Note: the PDK is modified. The flow below ran on ASAP7 with modified .lib files, in which the cells' delays, pin capacitances and power were randomly rescaled. The results are therefore not those of the original ASAP7. The other PDK files (.lef, .gds, wire RC) are unchanged.

## src/rtl/spi_slave_buf.sv

```systemverilog
// ---------------------------------------------------------------------------
// spi_slave_buf
// SPI mode-0 slave with an 8-entry receive buffer and an 8-entry locally
// loaded transmit buffer. The SPI pins are oversampled in the i_clk domain
// through 2-flop synchronisers. Edge actions land 3 clk after the pin edge.
//
// Ports:
//   i_clk, i_rst_n        system clock (rising edge), async active-low reset
//   i_mclk, i_cs, i_mosi  SPI pins from the master (mclk idle low, cs active low)
//   o_miso                serial data back to the master, MSB first
//   i_wen/i_wadd/i_wdata  local write port into the tx buffer
//   i_radd/o_rdata        local read port of the rx buffer (1-clk latency)
//   o_byte_valid          one-clk pulse per completed received byte
//   o_rx_byte             last completed received byte
//   o_rx_count            bytes received in current/last frame, saturates at 8
//   o_overrun             sticky: more than 8 bytes in the current frame
//   o_frame_err           one-clk pulse when cs rises mid-byte
// ---------------------------------------------------------------------------
module spi_slave_buf #(
    parameter int DATA_W = 8,
    parameter int ADDR_W = 3
) (
    input  logic              i_clk,
    input  logic              i_rst_n,
    input  logic              i_mclk,
    input  logic              i_cs,
    input  logic              i_mosi,
    output logic              o_miso,
    input  logic              i_wen,
    input  logic [ADDR_W-1:0] i_wadd,
    input  logic [DATA_W-1:0] i_wdata,
    input  logic [ADDR_W-1:0] i_radd,
    output logic [DATA_W-1:0] o_rdata,
    output logic              o_byte_valid,
    output logic [DATA_W-1:0] o_rx_byte,
    output logic [ADDR_W:0]   o_rx_count,
    output logic              o_overrun,
    output logic              o_frame_err
);

    localparam int DEPTH = 1 << ADDR_W;
    localparam logic [ADDR_W:0]   CNT_FULL = (ADDR_W+1)'(DEPTH);
    localparam logic [ADDR_W:0]   CNT_ONE  = (ADDR_W+1)'(1);
    localparam logic [ADDR_W-1:0] PTR_ONE  = ADDR_W'(1);
    localparam logic [2:0]        BIT_ONE  = 3'd1;
    localparam logic [2:0]        BIT_LAST = 3'd7;

    typedef enum logic {ST_IDLE, ST_SHIFT} state_t;

    state_t r_state, w_state_next;

    // Synchroniser chains; the extra *_d flop on mclk and cs is the previous
    // synchronised value used for edge detection. They reset low so that a
    // cs already held low when reset is released never looks like a fall.
    logic r_mclk_s1, r_mclk_s2, r_mclk_d;
    logic r_cs_s1, r_cs_s2, r_cs_d;
    logic r_mosi_s1, r_mosi_s2;

    logic [DATA_W-1:0] r_rx_mem [DEPTH];
    logic [DATA_W-1:0] r_tx_mem [DEPTH];
    logic [DATA_W-1:0] r_shift_rx, r_shift_tx;
    logic [ADDR_W-1:0] r_ptr;
    logic [2:0]        r_bit_cnt;

    logic              w_mclk_rise, w_mclk_fall, w_cs_fall, w_cs_rise;
    logic              w_byte_done;
    logic [DATA_W-1:0] w_rx_next;
    logic [ADDR_W-1:0] w_ptr_next;

    always_ff @(posedge i_clk or negedge i_rst_n) begin
        if (!i_rst_n) begin
            r_mclk_s1 <= 1'b0; r_mclk_s2 <= 1'b0; r_mclk_d <= 1'b0;
            r_cs_s1   <= 1'b0; r_cs_s2   <= 1'b0; r_cs_d   <= 1'b0;
            r_mosi_s1 <= 1'b0; r_mosi_s2 <= 1'b0;
        end else begin
            r_mclk_s1 <= i_mclk; r_mclk_s2 <= r_mclk_s1; r_mclk_d <= r_mclk_s2;
            r_cs_s1   <= i_cs;   r_cs_s2   <= r_cs_s1;   r_cs_d   <= r_cs_s2;
            r_mosi_s1 <= i_mosi; r_mosi_s2 <= r_mosi_s1;
        end
    end

    assign w_mclk_rise = r_mclk_s2 & ~r_mclk_d;
    assign w_mclk_fall = ~r_mclk_s2 & r_mclk_d;
    assign w_cs_fall   = ~r_cs_s2 & r_cs_d;
    assign w_cs_rise   = r_cs_s2 & ~r_cs_d;

    // The 3-bit bit counter wraps 7 -> 0 on the eighth rise, so "bit_cnt
    // reaching 8" is the rise seen while the counter still reads 7.
    assign w_byte_done = (r_state == ST_SHIFT) && w_mclk_rise && (r_bit_cnt == BIT_LAST);
    assign w_rx_next   = {r_shift_rx[DATA_W-2:0], r_mosi_s2};
    assign w_ptr_next  = r_ptr + PTR_ONE;

    assign o_miso = (r_state == ST_SHIFT) ? r_shift_tx[DATA_W-1] : 1'b0;

    always_ff @(posedge i_clk or negedge i_rst_n) begin
        if (!i_rst_n) r_state <= ST_IDLE;
        else          r_state <= w_state_next;
    end

    always_comb begin
        w_state_next = r_state;
        case (r_state)
            ST_IDLE:  if (w_cs_fall) w_state_next = ST_SHIFT;
            ST_SHIFT: if (w_cs_rise) w_state_next = ST_IDLE;
            default:  w_state_next = ST_IDLE;
        endcase
    end

    // Transmit buffer: the local port may write at any time. A load into
    // shift_tx in the same clk reads the pre-write contents.
    always_ff @(posedge i_clk or negedge i_rst_n) begin
        if (!i_rst_n) begin
            for (int i = 0; i < DEPTH; i++) r_tx_mem[i] <= '0;
        end else if (i_wen) begin
            r_tx_mem[i_wadd] <= i_wdata;
        end
    end

    // Shift datapath, rx buffer and status. A cs rise in the same clk as a
    // byte completion still stores the byte and is not a framing error.
    always_ff @(posedge i_clk or negedge i_rst_n) begin
        if (!i_rst_n) begin
            for (int i = 0; i < DEPTH; i++) r_rx_mem[i] <= '0;
            r_shift_rx   <= '0;
            r_shift_tx   <= '0;
            r_ptr        <= '0;
            r_bit_cnt    <= '0;
            o_rdata      <= '0;
            o_byte_valid <= 1'b0;
            o_rx_byte    <= '0;
            o_rx_count   <= '0;
            o_overrun    <= 1'b0;
            o_frame_err  <= 1'b0;
        end else begin
            o_byte_valid <= 1'b0;
            o_frame_err  <= 1'b0;
            o_rdata      <= r_rx_mem[i_radd];
            if (r_state == ST_IDLE) begin
                if (w_cs_fall) begin
                    r_ptr      <= '0;
                    r_bit_cnt  <= '0;
                    r_shift_rx <= '0;
                    o_rx_count <= '0;
                    o_overrun  <= 1'b0;
                    r_shift_tx <= r_tx_mem[0];
                end
            end else begin
                if (w_byte_done) begin
                    r_rx_mem[r_ptr] <= w_rx_next;
                    o_rx_byte       <= w_rx_next;
                    o_byte_valid    <= 1'b1;
                    if (o_rx_count == CNT_FULL) o_overrun  <= 1'b1;
                    else                        o_rx_count <= o_rx_count + CNT_ONE;
                    r_ptr      <= w_ptr_next;
                    r_bit_cnt  <= '0;
                    r_shift_tx <= r_tx_mem[w_ptr_next];
                end else if (w_mclk_rise) begin
                    r_shift_rx <= w_rx_next;
                    r_bit_cnt  <= r_bit_cnt + BIT_ONE;
                end else if (w_mclk_fall && (r_bit_cnt != '0)) begin
                    r_shift_tx <= {r_shift_tx[DATA_W-2:0], 1'b0};
                end
                // A partial byte is simply dropped by clearing the counter.
                if (w_cs_rise && !w_byte_done) begin
                    if ((r_bit_cnt != '0) || w_mclk_rise) o_frame_err <= 1'b1;
                    r_bit_cnt <= '0;
                end
            end
        end
    end

endmodule

```

## config.mk

```make
export PLATFORM = asap7
export DESIGN_NAME = spi_slave_buf
export DESIGN_NICKNAME = d
export VERILOG_FILES = /design/src/rtl/spi_slave_buf.sv
export SDC_FILE = /design/constraint.sdc
export NUM_CORES = 1
export LEC_CHECK = 0
export BC_NLDM_LIB_FILES = /design/modified/asap7sc7p5t_AO_RVT_FF_nldm_211120.lib /design/modified/asap7sc7p5t_INVBUF_RVT_FF_nldm_220122.lib /design/modified/asap7sc7p5t_OA_RVT_FF_nldm_211120.lib /design/modified/asap7sc7p5t_SIMPLE_RVT_FF_nldm_211120.lib /design/modified/asap7sc7p5t_SEQ_RVT_FF_nldm_220123.lib
export BUFFER_PORTS_ARGS = -buffer_cell BUFx3_ASAP7_75t_R
export CORE_MARGIN = 1
export CORE_UTILIZATION = 55
export CORNER = BC
export DETAILED_ROUTE_END_ITERATION = 7
export GPL_TIMING_DRIVEN = 0
export HOLD_SLACK_MARGIN = 8.0
export PLACE_DENSITY = 0.85
export REMOVE_ABC_BUFFERS = 1
export SYNTH_ARGS = -nofsm -noshare
export SYNTH_HDL_FRONTEND = slang
export SYNTH_SLANG_ARGS = --single-unit
```

## constraint.sdc

```tcl
# times in ps, capacitances in fF
create_clock -name i_clk -period 610 [get_ports i_clk]
set_input_delay 183 -clock i_clk [delete_from_list [all_inputs] [get_ports i_clk]]
set_output_delay 183 -clock i_clk [all_outputs]
set_load 0.5 [all_outputs]
```

## asap7_excerpts/config.mk

```make
# Excerpt of asap7/config.mk
# The design's config.mk overrides what is set with ?=.
export DONT_USE_CELLS          = *x1p*_ASAP7* *xp*_ASAP7*
export DONT_USE_CELLS          += SDF* ICG*
export IO_PLACER_H             ?= M4
export IO_PLACER_V             ?= M5
export PLACE_DENSITY ?= 0.60
export MIN_ROUTING_LAYER       ?= M2
export MIN_CLK_ROUTING_LAYER   ?= M4
export MAX_ROUTING_LAYER       ?= M7
```

## asap7_excerpts/tech.lef

```lef
# Excerpt of asap7/lef/asap7_tech_1x_201209.lef
LAYER M2
  TYPE ROUTING ;
  DIRECTION HORIZONTAL ;
  WIDTH 0.018 ;
  PITCH 0.045 0.036 ;
END M2
LAYER M3
  TYPE ROUTING ;
  DIRECTION VERTICAL ;
  PITCH 0.036 ;
  WIDTH 0.018 ;
END M3
LAYER M4
  TYPE ROUTING ;
  DIRECTION HORIZONTAL ;
  PITCH 0.048 ;
  WIDTH 0.024 ;
END M4
LAYER M5
  TYPE ROUTING ;
  DIRECTION VERTICAL ;
  PITCH 0.048 ;
  WIDTH 0.024 ;
END M5
LAYER M6
  TYPE ROUTING ;
  DIRECTION HORIZONTAL ;
  PITCH 0.064 ;
  WIDTH 0.032 ;
END M6
LAYER M7
  TYPE ROUTING ;
  DIRECTION VERTICAL ;
  PITCH 0.064 ;
  WIDTH 0.032 ;
  TYPE ROUTING ;
  DIRECTION VERTICAL ;
END M7
# Excerpt of asap7/lef/asap7sc7p5t_28_R_1x_220121a.lef
SITE asap7sc7p5t
  CLASS CORE ;
  SIZE 0.054 BY 0.270 ;
END asap7sc7p5t
```

## asap7_excerpts/setRC.tcl

```tcl
# Excerpt of asap7/setRC.tcl
# Resistance in kohm and capacitance in fF, per um of wire. Final timing uses extracted values instead.
set_layer_rc -layer M2 -resistance 4.62311E-02 -capacitance 1.84542E-01
set_layer_rc -layer M3 -resistance 3.63251E-02 -capacitance 1.53955E-01
set_layer_rc -layer M4 -resistance 2.03083E-02 -capacitance 1.89434E-01
set_layer_rc -layer M5 -resistance 1.93005E-02 -capacitance 1.71593E-01
set_layer_rc -layer M6 -resistance 1.18619E-02 -capacitance 1.76146E-01
set_layer_rc -layer M7 -resistance 1.25311E-02 -capacitance 1.47030E-01
set_wire_rc -signal -resistance 3.23151E-02 -capacitance 1.73323E-01
set_wire_rc -clock -resistance 5.13971E-02 -capacitance 1.44549E-01
```

## asap7_excerpts/modified/cells.lib

```liberty
/* modified .lib: these are not the original PDK's values */
/* Excerpt of the modified library that the flow read. It holds, for a selection of cell families,
   the type with the most instances after synthesis of run 1. Some cells of the worst setup path
   after layout of run 1 are included. Delay tables are given for some arcs of that path, cut to the
   rows and columns near its slews and loads. Further tables are examples, with their first few
   index points only. All files have the units and conditions of the first. Other cells, attributes
   and tables are omitted. */
/* /design/modified/asap7sc7p5t_AO_RVT_FF_nldm_211120.lib (modified) */
library (asap7sc7p5t_AO_RVT_FF_nldm_211120) {
  delay_model : table_lookup;
  capacitive_load_unit (1,ff);
  leakage_power_unit : "1pW";
  time_unit : "1ps";
  voltage_unit : "1V";
  nom_voltage : 0.77;
  lu_table_template (delay_template_7x7_x1) {
    variable_1 : input_net_transition;
    variable_2 : total_output_net_capacitance;
  }
  cell (AO21x1_ASAP7_75t_R) {
    area : 0.08748;
    leakage_power () {
      value : 59.0509;
    }
    pin (Y) {
      direction : output;
      function : "(A1 * A2) + (B)";
      timing () {
        related_pin : "A1";
        timing_sense : positive_unate;
        timing_type : combinational;
        cell_rise (delay_template_7x7_x1) {
          index_1 ("5, 10");
          index_2 ("0.72, 1.44, 2.88");
          values ( \
            "16.4894, 19.5313, 24.9799", \
            "17.6635, 20.7104, 26.1517" \
          );
        }
      }
    }
    pin (A1) {
      direction : input;
      capacitance : 0.651008;
      rise_capacitance : 0.651008;
      fall_capacitance : 0.642177;
    }
    pin (A2) {
      direction : input;
      capacitance : 0.665882;
      rise_capacitance : 0.665882;
      fall_capacitance : 0.665701;
    }
    pin (B) {
      direction : input;
      capacitance : 0.666186;
      rise_capacitance : 0.658159;
      fall_capacitance : 0.666186;
    }
  }
}
/* /design/modified/asap7sc7p5t_INVBUF_RVT_FF_nldm_220122.lib (modified) */
library (asap7sc7p5t_INVBUF_RVT_FF_nldm_211120) {
  lu_table_template (delay_template_7x7_x1) {
    variable_1 : input_net_transition;
    variable_2 : total_output_net_capacitance;
  }
  cell (BUFx2_ASAP7_75t_R) {
    area : 0.0729;
    leakage_power () {
      value : 54.7965;
    }
    pin (Y) {
      direction : output;
      function : "A";
      timing () {
        related_pin : "A";
        timing_sense : positive_unate;
        timing_type : combinational;
        cell_rise (delay_template_7x7_x1) {
          index_1 ("5, 10, 20");
          index_2 ("1.44, 2.88");
          values ( \
            "11.293, 13.3283", \
            "12.65, 14.6801", \
            "15.0548, 17.0722" \
          );
        }
      }
    }
    pin (A) {
      direction : input;
      capacitance : 0.605894;
      rise_capacitance : 0.605894;
      fall_capacitance : 0.605541;
    }
  }
  cell (INVx1_ASAP7_75t_R) {
    area : 0.04374;
    leakage_power () {
      value : 20.8744;
    }
    pin (Y) {
      direction : output;
      function : "!A";
    }
    pin (A) {
      direction : input;
      capacitance : 0.772599;
      rise_capacitance : 0.772556;
      fall_capacitance : 0.772599;
    }
  }
  cell (INVx5_ASAP7_75t_R) {
    area : 0.10206;
    pin (Y) {
      direction : output;
      function : "!A";
      timing () {
        related_pin : "A";
        timing_sense : negative_unate;
        timing_type : combinational;
        cell_rise (delay_template_7x7_x1) {
          index_1 ("40, 80, 160");
          index_2 ("23.04, 46.08, 92.16");
          values ( \
            "35.9858, 52.8256, 85.4555", \
            "48.3784, 69.9991, 103.788", \
            "65.4597, 94.2831, 137.972" \
          );
        }
      }
    }
    pin (A) {
      direction : input;
      capacitance : 3.64811;
      rise_capacitance : 3.64811;
      fall_capacitance : 3.64101;
    }
  }
}
/* /design/modified/asap7sc7p5t_OA_RVT_FF_nldm_211120.lib (modified) */
library (asap7sc7p5t_OA_RVT_FF_nldm_211120) {
  lu_table_template (delay_template_7x7_x1) {
    variable_1 : input_net_transition;
    variable_2 : total_output_net_capacitance;
  }
  power_lut_template (power_template_7x7_x1) {
    variable_1 : input_transition_time;
    variable_2 : total_output_net_capacitance;
  }
  cell (OA21x2_ASAP7_75t_R) {
    area : 0.10206;
    leakage_power () {
      value : 91.1626;
    }
    pin (Y) {
      direction : output;
      function : "(A1 * B) + (A2 * B)";
      timing () {
        related_pin : "A2";
        timing_sense : positive_unate;
        timing_type : combinational;
        cell_rise (delay_template_7x7_x1) {
          index_1 ("80, 160");
          index_2 ("1.44, 2.88, 5.76");
          values ( \
            "28.5487, 31.243, 35.7816", \
            "34.806, 37.7387, 42.4082" \
          );
        }
      }
      internal_power () {
        related_pin : "B";
        when : "(!A1 * A2)";
        rise_power (power_template_7x7_x1) {
          index_1 ("5, 10, 20");
          index_2 ("1.44, 2.88");
          values ( \
            "0.130449, 0.136486", \
            "0.126904, 0.132541", \
            "0.124047, 0.12808" \
          );
        }
      }
    }
    pin (A1) {
      direction : input;
      capacitance : 0.735845;
      rise_capacitance : 0.726043;
      fall_capacitance : 0.735845;
    }
    pin (A2) {
      direction : input;
      capacitance : 0.771703;
      rise_capacitance : 0.771703;
      fall_capacitance : 0.771621;
    }
    pin (B) {
      direction : input;
      capacitance : 0.757222;
      rise_capacitance : 0.757222;
      fall_capacitance : 0.74881;
    }
  }
}
/* /design/modified/asap7sc7p5t_SIMPLE_RVT_FF_nldm_211120.lib (modified) */
library (asap7sc7p5t_SIMPLE_RVT_FF_nldm_250407) {
  lu_table_template (delay_template_7x7) {
    variable_1 : input_net_transition;
    variable_2 : total_output_net_capacitance;
  }
  power_lut_template (power_template_7x7) {
    variable_1 : input_transition_time;
    variable_2 : total_output_net_capacitance;
  }
  cell (AND2x2_ASAP7_75t_R) {
    area : 0.08748;
    cell_leakage_power : 47.5225;
    leakage_power () {
      value : 47.5225;
    }
    pin (Y) {
      direction : output;
      function : "(A * B)";
    }
    pin (A) {
      direction : input;
      capacitance : 0.542906;
      rise_capacitance : 0.542906;
      fall_capacitance : 0.532067;
    }
    pin (B) {
      direction : input;
      capacitance : 0.553931;
      rise_capacitance : 0.553093;
      fall_capacitance : 0.553931;
    }
  }
  cell (AND4x1_ASAP7_75t_R) {
    area : 0.10206;
    pin (Y) {
      direction : output;
      function : "(A * B * C * D)";
      timing () {
        related_pin : "D";
        timing_sense : positive_unate;
        timing_type : combinational;
        cell_rise (delay_template_7x7) {
          index_1 ("80, 160");
          index_2 ("11.52, 23.04");
          values ( \
            "51.3792, 77.8852", \
            "54.7357, 81.2805" \
          );
        }
      }
    }
    pin (A) {
      direction : input;
      capacitance : 0.631286;
      rise_capacitance : 0.630132;
      fall_capacitance : 0.631286;
    }
    pin (B) {
      direction : input;
      capacitance : 0.589305;
      rise_capacitance : 0.589305;
      fall_capacitance : 0.579183;
    }
    pin (C) {
      direction : input;
      capacitance : 0.587627;
      rise_capacitance : 0.587627;
      fall_capacitance : 0.576607;
    }
    pin (D) {
      direction : input;
      capacitance : 0.604854;
      rise_capacitance : 0.604854;
      fall_capacitance : 0.593134;
    }
  }
  cell (NAND2x1_ASAP7_75t_R) {
    area : 0.08748;
    cell_leakage_power : 81.0553;
    leakage_power () {
      value : 81.0553;
    }
    pin (Y) {
      direction : output;
      function : "(!A) + (!B)";
      timing () {
        related_pin : "A";
        timing_sense : negative_unate;
        timing_type : combinational;
        cell_rise (delay_template_7x7) {
          index_1 ("5, 10");
          index_2 ("0.72, 1.44, 2.88");
          values ( \
            "10.3916, 13.0746, 18.2901", \
            "12.5879, 15.287, 20.5379" \
          );
        }
      }
      internal_power () {
        related_pin : "B";
        rise_power (power_template_7x7) {
          index_1 ("5, 10");
          index_2 ("0.72, 1.44");
          values ( \
            "0.176115, 0.19255", \
            "0.160627, 0.174886" \
          );
        }
      }
    }
    pin (A) {
      direction : input;
      capacitance : 1.18688;
      rise_capacitance : 1.18688;
      fall_capacitance : 1.14984;
    }
    pin (B) {
      direction : input;
      capacitance : 1.1886;
      rise_capacitance : 1.18683;
      fall_capacitance : 1.1886;
    }
  }
  cell (NOR2x1_ASAP7_75t_R) {
    area : 0.08748;
    cell_leakage_power : 52.2951;
    leakage_power () {
      value : 52.2951;
    }
    pin (Y) {
      direction : output;
      function : "(!A * !B)";
      timing () {
        related_pin : "A";
        timing_sense : negative_unate;
        timing_type : combinational;
        cell_rise (delay_template_7x7) {
          index_1 ("5, 10, 20");
          index_2 ("0.72, 1.44, 2.88");
          values ( \
            "7.75681, 9.91643, 14.1404", \
            "9.1501, 11.3786, 15.6237", \
            "10.9451, 13.6021, 18.3191" \
          );
        }
      }
    }
    pin (A) {
      direction : input;
      capacitance : 1.06765;
      rise_capacitance : 1.0317;
      fall_capacitance : 1.06765;
    }
    pin (B) {
      direction : input;
      capacitance : 1.08211;
      rise_capacitance : 1.08211;
      fall_capacitance : 1.08019;
    }
  }
  cell (OR3x1_ASAP7_75t_R) {
    area : 0.08748;
    cell_leakage_power : 42.2279;
    leakage_power () {
      value : 42.2279;
    }
    pin (Y) {
      direction : output;
      function : "(A) + (B) + (C)";
      timing () {
        related_pin : "C";
        timing_sense : positive_unate;
        timing_type : combinational;
        cell_fall (delay_template_7x7) {
          index_1 ("10, 20, 40");
          index_2 ("11.52, 23.04");
          values ( \
            "47.5482, 73.7399", \
            "49.2264, 75.3976", \
            "52.0832, 78.2745" \
          );
        }
      }
    }
    pin (A) {
      direction : input;
      capacitance : 0.790971;
      rise_capacitance : 0.790971;
      fall_capacitance : 0.789485;
    }
    pin (B) {
      direction : input;
      capacitance : 0.741956;
      rise_capacitance : 0.727767;
      fall_capacitance : 0.741956;
    }
    pin (C) {
      direction : input;
      capacitance : 0.781984;
      rise_capacitance : 0.766127;
      fall_capacitance : 0.781984;
    }
  }
  cell (TIEHIx1_ASAP7_75t_R) {
    area : 0.04374;
    cell_leakage_power : 0.761064;
    leakage_power () {
      value : 0.761064;
    }
    pin (H) {
      direction : output;
      function : "1";
    }
  }
  cell (XNOR2x2_ASAP7_75t_R) {
    area : 0.16038;
    cell_leakage_power : 177.52;
    leakage_power () {
      value : 177.52;
    }
    pin (Y) {
      direction : output;
      function : "(A * B) + (!A * !B)";
      timing () {
        related_pin : "A";
        timing_sense : non_unate;
        timing_type : combinational;
        cell_rise (delay_template_7x7) {
          index_1 ("5, 10, 20");
          index_2 ("1.44, 2.88");
          values ( \
            "15.7588, 17.4821", \
            "16.6369, 18.3643", \
            "18.1738, 19.8989" \
          );
        }
      }
    }
    pin (A) {
      direction : input;
      capacitance : 1.02813;
      rise_capacitance : 1.02204;
      fall_capacitance : 1.02813;
    }
    pin (B) {
      direction : input;
      capacitance : 0.963623;
      rise_capacitance : 0.963623;
      fall_capacitance : 0.872306;
    }
  }
}
/* /design/modified/asap7sc7p5t_SEQ_RVT_FF_nldm_220123.lib (modified) */
library (asap7sc7p5t_SEQ_RVT_FF_nldm_220123) {
  lu_table_template (delay_template_7x7) {
    variable_1 : input_net_transition;
    variable_2 : total_output_net_capacitance;
  }
  power_lut_template (passive_power_template_7x1) {
    variable_1 : input_transition_time;
  }
  cell (DFFASRHQNx1_ASAP7_75t_R) {
    area : 0.37908;
    leakage_power () {
      value : 158.257;
    }
    pin (QN) {
      direction : output;
      function : "IQN";
      timing () {
        related_pin : "CLK";
        timing_sense : non_unate;
        timing_type : rising_edge;
        cell_fall (delay_template_7x7) {
          index_1 ("10, 20");
          index_2 ("11.52, 23.04, 46.08");
          values ( \
            "87.4175, 120.391, 184.145", \
            "90.7524, 123.72, 187.435" \
          );
        }
      }
    }
    pin (CLK) {
      direction : input;
      capacitance : 0.548436;
      rise_capacitance : 0.548436;
      fall_capacitance : 0.548224;
      internal_power () {
        when : "(!D * !RESETN * !SETN * !QN)";
        rise_power (passive_power_template_7x1) {
          index_1 ("5, 10, 20");
          values ( \
            "0.29436, 0.290101, 0.285975" \
          );
        }
      }
    }
    pin (D) {
      direction : input;
      capacitance : 0.679538;
      rise_capacitance : 0.679538;
      fall_capacitance : 0.676357;
    }
    pin (RESETN) {
      direction : input;
      capacitance : 0.875171;
      rise_capacitance : 0.875171;
      fall_capacitance : 0.87233;
    }
    pin (SETN) {
      direction : input;
      capacitance : 1.26926;
      rise_capacitance : 1.2667;
      fall_capacitance : 1.26926;
    }
    ff (IQN,IQNN) {
      clear : "!SETN";
      clocked_on : "CLK";
      next_state : "!D";
      preset : "!RESETN";
    }
  }
}
```

Results with the modified .lib:
======== Use of the excerpt's cells after synthesis of run 1 ========
cells by type
  cell type                      number  area of all instances (µm²)
  DFFASRHQNx1                    181     68.613
  NAND2x1                        106     9.273
  INVx1                          97      4.243
  NOR2x1                         69      6.036
  AO21x1                         68      5.949
  OA21x2                         63      6.430
  AND2x2                         54      4.724
  BUFx2                          50      3.645
  OR3x1                          26      2.274
  AND4x1                         9       0.919
  XNOR2x2                        3       0.481
  INVx5                          1       0.102
  TIEHIx1                        1       0.044
  types not in the excerpt (19)  189     22.978
  total                          917     135.711

======== Slew, load and delay along the final worst setup path of run 1 ========
Extracted parasitics: loads include the wires, and delays are computed at the effective capacitance, not at the whole load.
launch
  kind .................................... register to register
  clock arrival at the launching flip-flop .. 56.7 ps
arcs
  cell type    pins     edges       input wire delay (ps)  slew at the input (ps)  load capacitance (fF)  arc delay (ps)
  DFFASRHQNx1  CLK->QN  rise->fall  0.0                    12.5                    19.43                  108.8
  OR4x1        A->Y     fall->fall  2.5                    133.1                   1.80                   48.4
  OR3x1        C->Y     fall->fall  0.2                    17.3                    21.28                  67.8
  INVx5        A->Y     fall->rise  3.6                    115.4                   30.96                  60.6
  AND4x1       D->Y     rise->rise  1.6                    91.8                    18.86                  67.5
  OA21x2       A2->Y    rise->rise  2.8                    107.5                   0.84                   29.5
end of the path
  arrival time ............................ 450.1 ps
  required time ........................... 648.2 ps
  setup slack ............................. 198.1 ps

Results with the modified .lib:
==> impl_metrics.csv, run 1 <==
group,metric,value,unit
global_routing,grt_usage,0.0922,
yosys,synth.most_common_cell,"DFFASRHQNx1",
worst_hold_path,hold_start,"r_cs_s1",
yosys,synthFlopType,"DFFASRHQNx1",
worst_setup_path,worst-setup-path-type,"reg -> reg",
global_routing,grt.overflow.total,0,
clock_network,h-tree-depth,4,
floorplan,io-pin-count,44,
cells_and_area,syn2layout_area_growth,11.4,%
drt,dr.pass1.iters,4,
floorplan,die_h,17.7,µm
yosys,post_synth_fa_ha_maj_area_fraction,0,
yosys,synthArstFlopShare,1.00,
drt,vias,8636,
run_status,status,"finished clean",
cells_and_area,layout-drive-gt1-share,0.244,
sta,fin_crit_sh,0.675,
clock_network,clkSinkCount,181,
place,place_area,145,µm²
worst_setup_path,timing.rr.end,"r_rx_mem[60]",
drt,routed_wl,2340,µm
yosys,synth_comb_area_leader,"compound AO/OA/AOI/OAI gates",
clock_network,cts_buffers,17,
worst_setup_path,cpMaxStageDelayCell,"DFFASRHQNx1",
worst_setup_path,required,648,ps
worst_setup_path,cpPeakStageDelay,109,ps
worst_setup_path,cp-end-kind,"flop",
clock_network,cts_resized,0,
sta,relSlewSlack,0.424,
global_routing,grt_pass1_wl,3870,µm
place,gp_congestion,0.570,
yosys,synthXorXnorAreaFrac,0.00355,
worst_setup_path,crit_family,"simple AND/OR/NAND/NOR gates",
worst_hold_path,min_path_type,"reg -> reg",
yosys,postSynthAreaPerCell,0.148,µm²
drt,wl_per_cell,1.91,µm
yosys,synth_cell_types,32,
cells_and_area,nets,1117,
sta,skew,7.46,ps
yosys,yosys.area.top_type,"DFFASRHQNx1",
cells_and_area,diodes,0,
worst_setup_path,cp_data_arrival_time,450,ps
global_routing,grt_pass1_vias,7883,
yosys,synth-compound-area-share,0.214,
yosys,synthTopCellsByCount,"DFFASRHQNx1 (181), NAND2x1 (106), INVx1 (97), NOR2x1 (69), AO21x1 (68)",
floorplan,core,241,µm²
drt,first_iter_violations,200,
worst_setup_path,regToRegSetupSlack,198,ps
clock_network,clkLatencyLatePin,60,ps
place,hpwl,1560,µm
clock_network,cts_tree,"built",
drt,ant_nets,0,
power_and_ir_drop,ir_worst_vdd,2.24,mV
place,io_buffers,43,
floorplan,initial_core_util,0.563,
worst_setup_path,cp_cell_sequence,"OR4x1, OR3x1, INVx5, AND4x1, OA21x2",
global_routing,grt_max_degree,78,
power_and_ir_drop,p_leak,58.8,nW
worst_hold_path,min_path_cells,1,
floorplan,die_area,314,µm²
drt,drc,0,
flow_run,max_cap_viol_count,0,
yosys,synth.area.top_cells,"DFFASRHQNx1 (51%), NAND2x1 (6.8%), OA21x2 (4.7%), OA211x2 (4.6%), NOR2x1 (4.4%)",
cells_and_area,fin_util,0.627,
worst_setup_path,reg2reg_from,"r_state",
clock_network,ctsHoldBuffers,0,
clock_network,cts.clk_slew.worst_paths,14,ps
sta,setup_violations,0,
yosys,ys_seq_area_frac,0.506,
yosys,synthSimpleGateAreaFrac,0.194,
power_and_ir_drop,power_density,5630,mW/mm²
floorplan,die_w,17.7,µm
yosys,synth.top_cell.area_share,0.506,
drt,viasPerCell,7.06,
worst_setup_path,reg2reg_depth,5,
floorplan,num_rows,57,
yosys,ys_seq_elements,181,
sta,worst-slew-pin-transition,184,ps
worst_hold_path,min_to,"r_cs_s2",
clock_network,cts_root_buffer,"BUFx4",
sta,min_period,412,ps
yosys,syn_area,136,µm²
sta,maxSlewViolCount,0,
worst_setup_path,cp-start-kind,"flop",
sta,tns,0,ps
sta,fmax,2430,MHz
clock_network,cts_setup_buffers,0,
yosys,synth_warnings,1,
yosys,syn-instance-count,917,
sta,rsz0062_at_grt,"no",
worst_setup_path,crit_path_max_fanout,32,
sta,hold_viol,0,
worst_setup_path,critPathBufInv,1,
cells_and_area,design_area,151,µm²
clock_network,cts.path.max_buffers,2,
==> per-layer routing <==
metal	GRT usage	vias to the layer above	wire, µm
M1	-	3200	-
M2	0.215	4825	826
M3	0.197	571	1250
M4	0.0224	40	231
M5	0.0149	0	30
M6	0.000392	0	0
M7	0.000178	-	0
==> worst max path at each step <==
stage          startpoint            end  slack, ps  cells after the start
2_1_floorplan    r_ptr[1]  r_shift_tx[0]        174                      5
6_report          r_state   r_rx_mem[60]        198                      5
3_3_place_gp     r_ptr[1]   r_rx_mem[11]        115                      4
5_1_grt           r_state   r_rx_mem[57]        190                      5
4_1_cts           r_state   r_rx_mem[59]        201                      5
3_5_place_dp    i_radd[1]     o_rdata[1]        204                      5
==> layout by cell type (no fill, tap or decap), types with 2 or more instances in the layout <==
| master | Yosys | final |
|---|---|---|
| AND2x4 | 2 | 2 |
| AO221x1 | 7 | 7 |
| INVx1 | 97 | 97 |
| DFFASRHQNx1 | 181 | 181 |
| NAND2x1 | 106 | 106 |
| AO21x1 | 68 | 68 |
| OA211x2 | 53 | 53 |
| INVx2 | 1 | 3 |
| OAI22x1 | 7 | 7 |
| TIEHIx1 | 1 | 181 |
| OR2x2 | 10 | 10 |
| BUFx16f | 0 | 2 |
| AOI21x1 | 42 | 42 |
| NOR2x1 | 69 | 69 |
| OA33x2 | 2 | 2 |
| AO22x1 | 7 | 7 |
| OAI21x1 | 20 | 20 |
| AND3x1 | 11 | 11 |
| AND2x2 | 54 | 54 |
| OA21x2 | 63 | 63 |
| BUFx4 | 0 | 2 |
| OR4x1 | 6 | 6 |
| AND4x1 | 9 | 9 |
| BUFx10 | 4 | 18 |
| BUFx3 | 2 | 42 |
| INVx6 | 0 | 2 |
| INVx5 | 1 | 5 |
| CKINVDCx5p33 | 0 | 2 |
| XNOR2x2 | 3 | 3 |
| OR3x1 | 26 | 26 |
==> state kept, by name (all words and copies together), names as in the netlist <==
| signal | flops |
|---|---|
| o_rx_byte | 8 |
| o_byte_valid | 1 |
| r_rx_mem | 64 |
| r_state | 1 |
| r_mclk_d | 1 |
| r_mclk_s1 | 1 |
| r_bit_cnt | 3 |
| o_rdata | 8 |
| r_cs_d | 1 |
| r_ptr | 3 |
| r_mosi_s2 | 1 |
| r_tx_mem | 64 |
| o_overrun | 1 |
| r_mosi_s1 | 1 |
| r_cs_s2 | 1 |
| r_shift_tx | 8 |
| r_mclk_s2 | 1 |
| o_rx_count | 4 |
| r_cs_s1 | 1 |
| o_frame_err | 1 |
| r_shift_rx | 7 |
==> worst register-to-register path, delay by kind of cell (launching register included) <==
family | cells | stage delay (ps)
flip-flops | 1 | 109
buffers and inverters | 1 | 64
AND/OR/NAND/NOR | 3 | 188
AO/OA/AOI/OAI | 1 | 32
==> power breakdown <==
part / internal (mW) / total, mW / switching (mW)
Combinational: 0.0579 / 0.146 / 0.0880
Clock: 0.127 / 0.324 / 0.197
Sequential: 0.329 / 0.381 / 0.0521
==> logic make-up after synthesis <==
| kind of cell | after synthesis |
|---|---|
| buf+inv | 167 |
| compound gates | 269 |
| other cells | 1 |
| flops | 181 |
| simple gates | 296 |
| xor+xnor | 3 |
==> per-stage QoR <==
stage | setup WS, ps | hold WS [ps] | total power, mW | std cells
5_1_grt | 190 | 41.4 | 0.878 | 1224
6_report | 198 | 39.8 | 0.851 | 1224
2_1_floorplan | 174 | 38.9 | 0.493 | 1029
3_3_place_gp | 115 | 39.2 | 0.528 | 1186
4_1_cts | 201 | 40.3 | 0.853 | 1224
3_5_place_dp | 204 | 40.2 | 0.531 | 1192
==> area by class of cell <==
class,count,area (µm²)
sequential,181,68.6
inverter,99,4.40
tie,181,7.92
timing repair buffer,49,5.21
fill,1176,89.8
clock buffer,20,3.99
tap,114,3.32
clock inverter,12,1.79
multi-input combinational,568,55.9
(Power assumes the default switching activity.)
==> run 2: changes to the inputs <==
--- a/config.mk
+++ b/config.mk
@@ -5,6 +5,7 @@
 export SDC_FILE = /design/constraint.sdc
 export NUM_CORES = 1
 export LEC_CHECK = 0
+export ABC_AREA = 1
 export BC_NLDM_LIB_FILES = /design/modified/asap7sc7p5t_AO_RVT_FF_nldm_211120.lib /design/modified/asap7sc7p5t_INVBUF_RVT_FF_nldm_220122.lib /design/modified/asap7sc7p5t_OA_RVT_FF_nldm_211120.lib /design/modified/asap7sc7p5t_SIMPLE_RVT_FF_nldm_211120.lib /design/modified/asap7sc7p5t_SEQ_RVT_FF_nldm_220123.lib
 export BUFFER_PORTS_ARGS = -buffer_cell BUFx3_ASAP7_75t_R
 export CORE_MARGIN = 1
==> constraint.sdc (replaced) <==
# times in ps, capacitances in fF
create_clock -name i_clk -period 430 [get_ports i_clk]
set_input_delay 129 -clock i_clk [delete_from_list [all_inputs] [get_ports i_clk]]
set_output_delay 129 -clock i_clk [all_outputs]
set_load 0.5 [all_outputs]
Results with the modified .lib:
==> run 2 against run 1 <==
Effect of this change: total power increased by 48%; design area decreased by 1.1%; via count increased by 2.0%; critical path type unchanged.
==> impl_metrics.csv, run 2 <==
group,metric,value,unit
worst_setup_path,regToRegSetupSlack,35,ps
power_and_ir_drop,p_switching,0.501,mW
yosys,post_synth_fa_ha_maj_area_fraction,0,
clock_network,clkSinkCount,181,
sta,skew,4.82,ps
yosys,synthSimpleGateAreaFrac,0.207,
yosys,synth.most_common_cell,"AO21x1",
sta,hold_viol,0,
yosys,syn_area,134,µm²
worst_setup_path,reg2reg_from,"r_state",
sta,rsz0062_at_grt,"no",
drt,viasPerCell,7.05,
yosys,synth_cell_types,30,
worst_hold_path,hold_start,"r_mosi_s1",
floorplan,io-pin-count,44,
yosys,postSynthAreaPerCell,0.142,µm²
power_and_ir_drop,ir_worst_vdd,4.08,mV
cells_and_area,final_cell_mix,"AO21x1 (211), NOR2x1 (197), DFFASRHQNx1 (181), TIEHIx1 (181), INVx1 (94)",
sta,worst-slew-pin-transition,234,ps
sta,setup_violations,0,
flow_run,max_cap_viol_count,0,
worst_setup_path,required,468,ps
sta,min_period,395,ps
sta,relSlewSlack,0.269,
clock_network,cts.path.max_buffers,2,
yosys,syn-instance-count,939,
worst_setup_path,cpPeakStageDelay,103,ps
yosys,synth-compound-area-share,0.199,
global_routing,grt.overflow.total,0,
clock_network,ctsHoldBuffers,0,
worst_setup_path,reg2reg_depth,7,
floorplan,die_w,17.6,µm
power_and_ir_drop,power_density,8440,mW/mm²
power_and_ir_drop,p_leak,54.4,nW
drt,drc,0,
worst_hold_path,min_path_type,"reg -> reg",
clock_network,h-tree-depth,4,
floorplan,num_rows,57,
worst_setup_path,cpMaxStageDelayCell,"DFFASRHQNx1",
cells_and_area,nFillCells,1147,
sta,fmax,2530,MHz
drt,dr.pass1.iters,4,
global_routing,grt_pass1_wl,3980,µm
clock_network,cts_root_buffer,"BUFx4",
worst_setup_path,cp_cell_sequence,"INVx5, AND3x4, NAND2x1, NOR2x1, NOR2x1, NAND2x1, OAI21x1",
power_and_ir_drop,comb_power_share,0.212,
worst_hold_path,min_path_cells,1,
yosys,synthXorXnorAreaFrac,0.00599,
floorplan,core,239,µm²
sta,hold_slack,38.7,ps
power_and_ir_drop,clkPwrFrac,0.370,
worst_setup_path,cp-end-kind,"flop",
drt,routed_wl,2460,µm
place,gp_congestion,0.571,
floorplan,die_h,17.6,µm
yosys,synth.top_cell.area_share,0.513,
power_and_ir_drop,intPower,0.760,mW
yosys,synthArstFlopShare,1.00,
worst_setup_path,cp_data_arrival_time,433,ps
sta,maxSlewViolCount,0,
floorplan,initial_core_util,0.559,
drt,ant_nets,0,
place,io_buffers,43,
worst_setup_path,crit_path_max_fanout,20,
yosys,ys_seq_area_frac,0.513,
yosys,synth.area.top_cells,"DFFASRHQNx1 (51%), AO21x1 (14%), NOR2x1 (13%), AND3x1 (4.3%), INVx1 (3.1%)",
global_routing,grt_max_degree,78,
drt,first_iter_violations,140,
cells_and_area,final_common_cell,"AO21x1",
place,dp_cells,1216,
yosys,synth_comb_area_leader,"simple AND/OR/NAND/NOR gates",
yosys,synthFlopType,"DFFASRHQNx1",
worst_setup_path,crit_path_start,"r_state",
global_routing,grt_usage,0.0993,
worst_setup_path,timing.rr.end,"o_rx_count[3]",
clock_network,cts_tree,"built",
yosys,ys_seq_elements,181,
cells_and_area,diodes,0,
power_and_ir_drop,swShare,0.397,
global_routing,grt_pass1_vias,8019,
worst_setup_path,critPathBufInv,1,
cells_and_area,largest_registers,"r_rx_mem x64, r_tx_mem x64",
cells_and_area,nets,1142,
worst_setup_path,cp-start-kind,"flop",
drt,wl_per_cell,1.97,µm
place,hpwl,1610,µm
worst_setup_path,crit_family,"simple AND/OR/NAND/NOR gates",
clock_network,cts_buffers,17,
floorplan,die_area,310,µm²
yosys,synthTopCellsByCount,"AO21x1 (211), NOR2x1 (197), DFFASRHQNx1 (181), INVx1 (95), AND3x1 (65)",
worst_hold_path,min_to,"r_mosi_s2",
cells_and_area,layout.cells.non_filler,1249,
run_status,status,"finished clean",
cells_and_area,layout-drive-gt1-share,0.115,
worst_setup_path,worst-setup-path-type,"reg -> reg",
cells_and_area,syn2layout_area_growth,11.7,%
sta,fin_crit_sh,0.919,
clock_network,cts.clk_slew.worst_paths,14,ps
clock_network,clkLatencyLatePin,57,ps
yosys,synth_warnings,1,
drt,vias,8806,
yosys,yosys.area.top_type,"DFFASRHQNx1",
power_and_ir_drop,p_seq_frac,0.418,
-- run 2: worst max-delay path by stage --
stage                               end  slack [ps]  cells after the start
after floorplan            r_rx_mem[40]          14                      5
after global placement     r_rx_mem[40]         -70                      5
after detailed placement   r_rx_mem[46]         -71                      5
after CTS                 r_shift_tx[7]           6                      8
after global routing      o_rx_count[3]          20                      7
final                     o_rx_count[3]          35                      7
-- run 2: timing repair --
| action | in CTS | in global routing |
|---|---|---|
| setup buffers | 0 | 1 |
| pin swaps | 0 | 0 |
| gates resized for setup | 2 | 0 |
| setup endpoints to repair | 16 | 6 |
-- run 2: metal layers --
| metal | vias up | wire length (µm) | GRT usage |
|---|---|---|---|
| M7 | - | 0 | 0 |
| M6 | 0 | 0 | 0 |
| M5 | 0 | 32 | 0.0146 |
| M4 | 40 | 287 | 0.0244 |
| M3 | 651 | 1330 | 0.217 |
| M2 | 4887 | 805 | 0.229 |
| M1 | 3228 | - | - |
-- run 2: worst register-to-register path: stages, from the launching register on --
cell         delay (ps)
DFFASRHQNx1         103
INVx5                40
AND3x4               33
NAND2x1              92
NOR2x1               47
NOR2x1               32
NAND2x1              19
OAI21x1               9
-- run 2: cell type report --
cell class | count | area (µm²) | area share
clock buffer | 21 | 4.39 | 0.0294
clock inverter | 11 | 1.01 | 0.00673
inverter | 99 | 4.46 | 0.0298
multi-input combinational | 596 | 55.2 | 0.369
sequential | 181 | 68.6 | 0.459
tap | 114 | 3.32 | 0.0222
tie | 181 | 7.92 | 0.0530
timing repair buffer | 46 | 4.56 | 0.0305
-- run 2: metrics by stage --
stage / area, µm² / util / setup TNS, ps / total power [mW] / setup slack [ps]
after floorplan: 136 / - / 0 / 0.745 / 14.2
after global placement: 143 / 0.599 / -814 / 0.795 / -69.7
after detailed placement: 144 / 0.601 / -820 / 0.801 / -70.5
after CTS: 149 / 0.624 / 0 / 1.26 / 5.63
after global routing: 149 / 0.625 / 0 / 1.30 / 20.0
final: 149 / 0.625 / 0 / 1.26 / 35.0
-- run 2: kinds of logic (layout without fill, tap and decap cells) --
family,after synthesis,after routing
flip-flops,181,181
AO/OA/AOI/OAI,279,279
buffers and inverters,161,177
XOR/XNOR,5,5
AND/OR/NAND/NOR,312,312
other,1,181
-- run 2: power by group through the flow --
stage / Combinational, mW / Clock, mW / Sequential [mW]
2_1_floorplan: 0.215 / 0 / 0.530
3_3_place_gp: 0.258 / 0 / 0.536
3_5_place_dp: 0.265 / 0 / 0.536
4_1_cts: 0.266 / 0.468 / 0.528
5_1_grt: 0.282 / 0.487 / 0.531
6_report: 0.267 / 0.467 / 0.528
